===== src/rtl/rx_tlp_trigger_mp.sv =====
// rtl/rx_tlp_trigger_mp.sv - RX ring to host huge-page DMA TLP trigger, N pages round-robin
// Ports:
//   clk, reset_n          clock, asynchronous active-low reset
//   commited_wr_address   ring write pointer in qwords (in)
//   commited_rd_address   ring read pointer, advanced per completed request (out)
//   trigger_tlp / _ack    full-size TLP request and its acknowledge
//   send_last_tlp         short final TLP plus page close, acked by change_huge_page_ack
//   change_huge_page      close the current page without data, acked by change_huge_page_ack
//   qwords_to_send        payload size of the current request
//   huge_page_status      bit i set when host page i is available
//   hp_index              page currently being filled
// Optional feature macro RX_TLP_TRIG_STATS_EN adds tlp_count, page_count, flush_count.
module rx_tlp_trigger_mp #(
  parameter int BF         = 9,
  parameter int MAX_TLP_QW = 16,
  parameter int HP_QW_LOG2 = 18,
  parameter int HDR_QW     = 16,
  parameter int NUM_HP     = 2,
  parameter int TO_LONG    = 'hA000,
  parameter int TO_SHORT   = 'h10
) (
  input  logic                          clk,
  input  logic                          reset_n,
  input  logic [BF:0]                   commited_wr_address,
  output logic [BF:0]                   commited_rd_address,
  output logic                          trigger_tlp,
  input  logic                          trigger_tlp_ack,
  output logic                          send_last_tlp,
  output logic                          change_huge_page,
  input  logic                          change_huge_page_ack,
  output logic [$clog2(MAX_TLP_QW):0]   qwords_to_send,
  input  logic [NUM_HP-1:0]             huge_page_status,
  output logic [$clog2(NUM_HP)-1:0]     hp_index
`ifdef RX_TLP_TRIG_STATS_EN
  ,
  output logic [31:0]                   tlp_count,
  output logic [31:0]                   page_count,
  output logic [31:0]                   flush_count
`endif
);

  localparam int QW_W = $clog2(MAX_TLP_QW) + 1;
  localparam int HI_W = $clog2(NUM_HP);
  localparam int HP_W = HP_QW_LOG2 + 1;
  localparam int SH   = $clog2(MAX_TLP_QW);

  localparam logic [HP_W-1:0] HP_SIZE = HP_W'(1) << HP_QW_LOG2;
  localparam logic [HP_W-1:0] HDR_P   = HP_W'(HDR_QW);
  localparam logic [BF:0]     MAX_P   = (BF+1)'(MAX_TLP_QW);
  localparam logic [QW_W-1:0] MAX_Q   = QW_W'(MAX_TLP_QW);

  typedef enum logic [2:0] {
    S_IDLE, S_EVAL, S_SEND, S_COMMIT, S_NEXT, S_CLOSE, S_LAST, S_ADV
  } state_t;

  state_t          state, next_state;
  logic [BF:0]     diff_q;
  logic [BF:0]     n_q;
  logic [BF:0]     sent_q;
  logic [HP_W-1:0] hp_qw;
  logic [HP_W-1:0] room;
  logic            dirty;
  logic [31:0]     to_cnt;
  logic            timeout;

  assign room    = HP_SIZE - hp_qw;
  // Short timeout only when the host has every page ready; otherwise wait long
  // so partially filled pages are not closed while the host is still catching up.
  assign timeout = (to_cnt == 32'(TO_LONG)) ||
                   ((&huge_page_status) && (to_cnt == 32'(TO_SHORT)));

  always_ff @(posedge clk or negedge reset_n) begin
    if (!reset_n) state <= S_IDLE;
    else          state <= next_state;
  end

  always_comb begin
    next_state       = state;
    trigger_tlp      = 1'b0;
    send_last_tlp    = 1'b0;
    change_huge_page = 1'b0;
    case (state)
      S_IDLE: begin
        if (!huge_page_status[hp_index])   next_state = S_IDLE;
        else if (diff_q >= MAX_P)          next_state = S_EVAL;
        else if (timeout && dirty)         next_state = S_CLOSE;
        else if (timeout && diff_q != '0)  next_state = S_LAST;
      end
      S_EVAL:   next_state = (room == '0) ? S_CLOSE : S_SEND;
      S_SEND: begin
        trigger_tlp = 1'b1;
        if (trigger_tlp_ack) next_state = S_COMMIT;
      end
      S_COMMIT: next_state = S_NEXT;
      S_NEXT: begin
        if (sent_q < n_q && room != '0) next_state = S_SEND;
        else if (room == '0)            next_state = S_CLOSE;
        else                            next_state = S_IDLE;
      end
      S_CLOSE: begin
        change_huge_page = 1'b1;
        if (change_huge_page_ack) next_state = S_ADV;
      end
      S_LAST: begin
        send_last_tlp = 1'b1;
        if (change_huge_page_ack) next_state = S_ADV;
      end
      S_ADV:    next_state = S_IDLE;
      default:  next_state = S_IDLE;
    endcase
  end

  always_ff @(posedge clk or negedge reset_n) begin
    if (!reset_n) begin
      diff_q              <= '0;
      n_q                 <= '0;
      sent_q              <= '0;
      hp_qw               <= HDR_P;
      dirty               <= 1'b0;
      to_cnt              <= '0;
      qwords_to_send      <= '0;
      commited_rd_address <= '0;
      hp_index            <= '0;
    end else begin
      // One-cycle lag on the fill level; every decision uses this registered copy.
      diff_q <= commited_wr_address - commited_rd_address;
      to_cnt <= (state == S_IDLE) ? to_cnt + 32'd1 : 32'd0;
      case (state)
        S_IDLE: begin
          if (next_state == S_EVAL) n_q <= diff_q >> SH;
          if (next_state == S_LAST) begin
            qwords_to_send <= QW_W'(diff_q);
            dirty          <= 1'b1;
          end
        end
        S_EVAL: begin
          if (next_state == S_SEND) begin
            qwords_to_send <= MAX_Q;
            dirty          <= 1'b1;
            sent_q         <= '0;
          end
        end
        S_COMMIT: begin
          commited_rd_address <= commited_rd_address + (BF+1)'(qwords_to_send);
          hp_qw               <= hp_qw + HP_W'(qwords_to_send);
          sent_q              <= sent_q + (BF+1)'(1);
        end
        S_LAST: begin
          if (change_huge_page_ack)
            commited_rd_address <= commited_rd_address + (BF+1)'(qwords_to_send);
        end
        S_ADV: begin
          hp_index <= (hp_index == HI_W'(NUM_HP-1)) ? '0 : hp_index + HI_W'(1);
          hp_qw    <= HDR_P;
          dirty    <= 1'b0;
        end
        default: ;
      endcase
    end
  end

`ifdef RX_TLP_TRIG_STATS_EN
  always_ff @(posedge clk or negedge reset_n) begin
    if (!reset_n) begin
      tlp_count   <= '0;
      page_count  <= '0;
      flush_count <= '0;
    end else begin
      if (state == S_COMMIT) tlp_count <= tlp_count + 32'd1;
      if (state == S_ADV)    page_count <= page_count + 32'd1;
      if (state == S_IDLE && next_state == S_LAST) flush_count <= flush_count + 32'd1;
    end
  end
`endif

endmodule


===== config.mk =====
export PLATFORM = asap7
export DESIGN_NAME = rx_tlp_trigger_mp
export DESIGN_NICKNAME = d
export VERILOG_FILES = /design/src/rtl/rx_tlp_trigger_mp.sv
export SDC_FILE = /design/constraint.sdc
export NUM_CORES = 1
export LEC_CHECK = 0
export BUFFER_PORTS_ARGS = -buffer_cell BUFx2_ASAP7_75t_R
export CAP_MARGIN = 20
export CORE_MARGIN = 3
export CORE_UTILIZATION = 48
export CORNER = TC
export CTS_CLUSTER_DIAMETER = 10
export DETAILED_ROUTE_END_ITERATION = 10
export PLACE_DENSITY = 0.67
export SLEW_MARGIN = 20
export SYNTH_ARGS = -nofsm -noshare
export SYNTH_HDL_FRONTEND = slang
export SYNTH_SLANG_ARGS = --single-unit

===== constraint.sdc =====
# times in ps, capacitances in fF
create_clock -name clk -period 490 [get_ports clk]
set_clock_uncertainty 5 [all_clocks]
set_input_delay 98 -clock clk [delete_from_list [all_inputs] [get_ports clk]]
set_output_delay 98 -clock clk [all_outputs]
set_load 1 [all_outputs]

==> flow_metrics.env <==
export IMPL_rsz0062_at_grt="false"
export IMPL_crit_slowest_cell="DFFASRHQNx1"
export IMPL_initial_utilization_pct=49.03
export IMPL_tightest_slew_ps=181.9
export IMPL_synthCells=527
export IMPL_slew_viol_final=0
export IMPL_first_iter_violations=156
export IMPL_avgRoutedWirePerCell_um=1.996
export IMPL_multi_input_area_um2=39.76
export IMPL_yosys_register_bits=97
export IMPL_crit_path_frequent_cell="OR5x1"
export IMPL_fp_dieH_um=18.93
export IMPL_startpoint_type="flop"
export IMPL_route_detailed_drc=0
export IMPL_total_power_uw=885.2
export IMPL_first_pass_iters=4
export IMPL_syn_avg_cell_area_um2=0.1524
export IMPL_crit_path_max_fanout=6
export IMPL_power_switching_uw=363.0
export IMPL_grt_max_degree=53
export IMPL_boundaryPins=35
export IMPL_criticalPathCategory="reg2reg"
export IMPL_seq_area_um2=36.77
export IMPL_finalSetupViolations=0
export IMPL_die_area_um2=358.5
export IMPL_path_buf_inv=0
export IMPL_cts_hold_fix_buffers=0
export IMPL_p_per_area_nw_per_um2=9757
export IMPL_status="complete, no violations"
export IMPL_cts_tree="done"
export IMPL_clk_pin_slew_ps=28
export IMPL_place_inst=737
export IMPL_cp_end_kind="flop"
export IMPL_crit_chain="OR5x1, OR5x1, OR3x1, OR4x1, OR5x1, OAI21x1, AND3x2"
export IMPL_yosysWarningCount=1
export IMPL_max_stage_delay_ps=79
export IMPL_port_buffers=34
export IMPL_postCtsSetupRepairBufs=0
export IMPL_power_frac_seq_pct=35.7
export IMPL_peakVddDrop_v=0.002791
export IMPL_cp_data_arrival_time_ps=489
export IMPL_yosys_area_top_type="DFFASRHQNx1"
export IMPL_fp_dieW_um=18.93
export IMPL_cts_buffers=9
export IMPL_rows=47
export IMPL_critPathRequiredTime_ps=535
export IMPL_switching_share_pct=41.01
export IMPL_hold_viol=0
export IMPL_yosysSeqAreaShare_pct=45.80
export IMPL_n_antenna_cell=0
export IMPL_fin_crit_sh_pct=90.70
export IMPL_grt_pass1_vias=4909
export IMPL_hold_class="in2async"
export IMPL_final_nets=679
export IMPL_overflow=0
export IMPL_yosys_area_top_type_share_pct=45.80
export IMPL_fin_ws_ps=45.55
export IMPL_root_buffer="BUFx4"
export IMPL_totalNegativeSetupSlack_ps=0
export IMPL_stdcell_count=753
export IMPL_cts_sinks=97
export IMPL_ant_nets=0
export IMPL_comb_power_share_pct=48.2
export IMPL_synth_area_leaders="DFFASRHQNx1 (46%), OAI21x1 (4.8%), XNOR2x2 (4.0%), AND3x1 (3.3%), AND4x1 (3.1%)"
export IMPL_power_frac_clock_pct=16.1
export IMPL_slew_headroom_pct=43.16
export IMPL_synthArstFlopShare_pct=100.0
export IMPL_leakage_uw=0.06283
export IMPL_period_needed_ps=444.5
export IMPL_dp_final_hpwl_mm=1.140
export IMPL_synth_area_um2=80.29
export IMPL_synth_distinct_cells=33
export IMPL_cap_violations=0
export IMPL_layout_common_cells="DFFASRHQNx1 (97), TIEHIx1 (97), INVx1 (45), OAI21x1 (33), BUFx2 (33)"
export IMPL_pre_cts_ws_ps=51.34
export IMPL_cts_resized=0
export IMPL_core_um2=163.8
export IMPL_fillers=868
export IMPL_cp_top_family="simple AND/OR/NAND/NOR gates"
export IMPL_cts_buffer_depth=2
export IMPL_clk_insertion_delay_late_ps=67
export IMPL_wl_mm=1.503
export IMPL_p_int_uw=522.1
export IMPL_grt_pass1_wl_mm=2.418
export IMPL_place_congestion=0.5554
export IMPL_vias=5336
export IMPL_h_tree_depth=3
export IMPL_drive_gt1_share_pct=27.31
export IMPL_track_usage_pct=5.055
export IMPL_clock_fmax_mhz=2250
export IMPL_synthFlopType="DFFASRHQNx1"
export IMPL_area_growth_pct=12.98
export IMPL_avgViaCountPerCell=7.086
[worst reg2reg max path, stage by stage, from the launching register on]
cell and delay [ps]:
DFFASRHQNx1 79, OR5x1 69, OR5x1 71, OR3x1 40
OR4x1 48, OR5x1 70, OAI21x1 19, AND3x2 30
[flip-flops by register name, indices dropped and copies added, names as in the netlist]
signal and cells:
sent_q 10, to_cnt 32, n_q 6, dirty 1, hp_qw 19, state 3
qwords_to_send 5, commited_rd_address 10, hp_index 1, diff_q 10
[synthesized netlist by cell type, types with 3 or more instances]
cell type,instances
XOR2x2,13
OAI21x1,33
DFFASRHQNx1,97
OR4x1,14
NOR2x1,11
AND5x1,7
AO21x1,24
OAI22x1,6
OA211x2,3
FAx1,9
AND4x1,24
OA21x2,22
AND3x1,30
OR3x1,27
NAND2x1,27
AND2x2,25
AOI21x1,15
BUFx2,22
MAJx2,15
OR5x1,6
OR2x2,17
NAND3x1,3
XNOR2x2,20
INVx1,45
[per-stage QoR]
step                hold WS, ps  util, %  instance area (um2)
floorplan                 49.37        -                84.49
global placement          50.89    54.23                88.82
detailed placement        51.33    54.23                88.82
CTS                       47.06    55.39                90.72
global route              42.97    55.39                90.72
finish                    43.07    55.39                90.72
[cells by family (layout without fill, tap and decap cells)]
group	count (synthesis)	count (layout)	share of synthesized area, %
other cells	1	97	0.05448
simple gates	192	192	22.37
compound gates	112	112	15.82
flops	97	97	45.80
xor+xnor	33	33	6.592
fa+ha+maj	24	24	4.739
buf+inv	68	104	4.630
[worst paths after layout]
kind	start	endpoint	slack (ps)	cells after the start
setup / recovery	to_cnt[2]$_DFF_PN0_	to_cnt[31]$_DFF_PN0_	46	7
hold / removal	reset_n	hp_qw[9]$_DFFE_PN0P_	43	1
setup reg to reg	to_cnt[2]$_DFF_PN0_	to_cnt[31]$_DFF_PN0_	46	7
hold reg to reg	diff_q[2]$_DFF_PN0_	qwords_to_send[2]$_DFFE_PN0P_	49	1
max in group asynchronous	reset_n	to_cnt[10]$_DFF_PN0_	324	2
min in group clk	diff_q[2]$_DFF_PN0_	qwords_to_send[2]$_DFFE_PN0P_	49	1
[power by group through the flow]
stage,sequential [uW],combinational [uW],clock [uW]
after floorplan,311,377,0
after global placement,321,421,0
after detailed placement,323,427,0
after CTS,317,428,145
after global routing,321,448,152
final,316,426,142
[area by class of cell]
cell class / instances / share of cell area, %
multi-input cells: 361 / 43.83
clock inverters: 3 / 0.2732
flip-flops and latches: 97 / 40.53
repair buffers: 43 / 3.680
tie cells: 97 / 4.677
well taps: 94 / 3.022
inverters: 45 / 2.170
clock buffers: 13 / 1.816
[metal layers]
layer	part of all wire [%]	wire length, um	track usage [%]	vias up
M5	3.2	48	1.676	2
M2	37	563	10.79	3068
M6	0	0	0	0
M3	51	765	10.20	249
M7	0	0	0	-
M4	8.3	125	1.905	41
M1	-	-	-	1976
(Power assumes the default switching activity.)
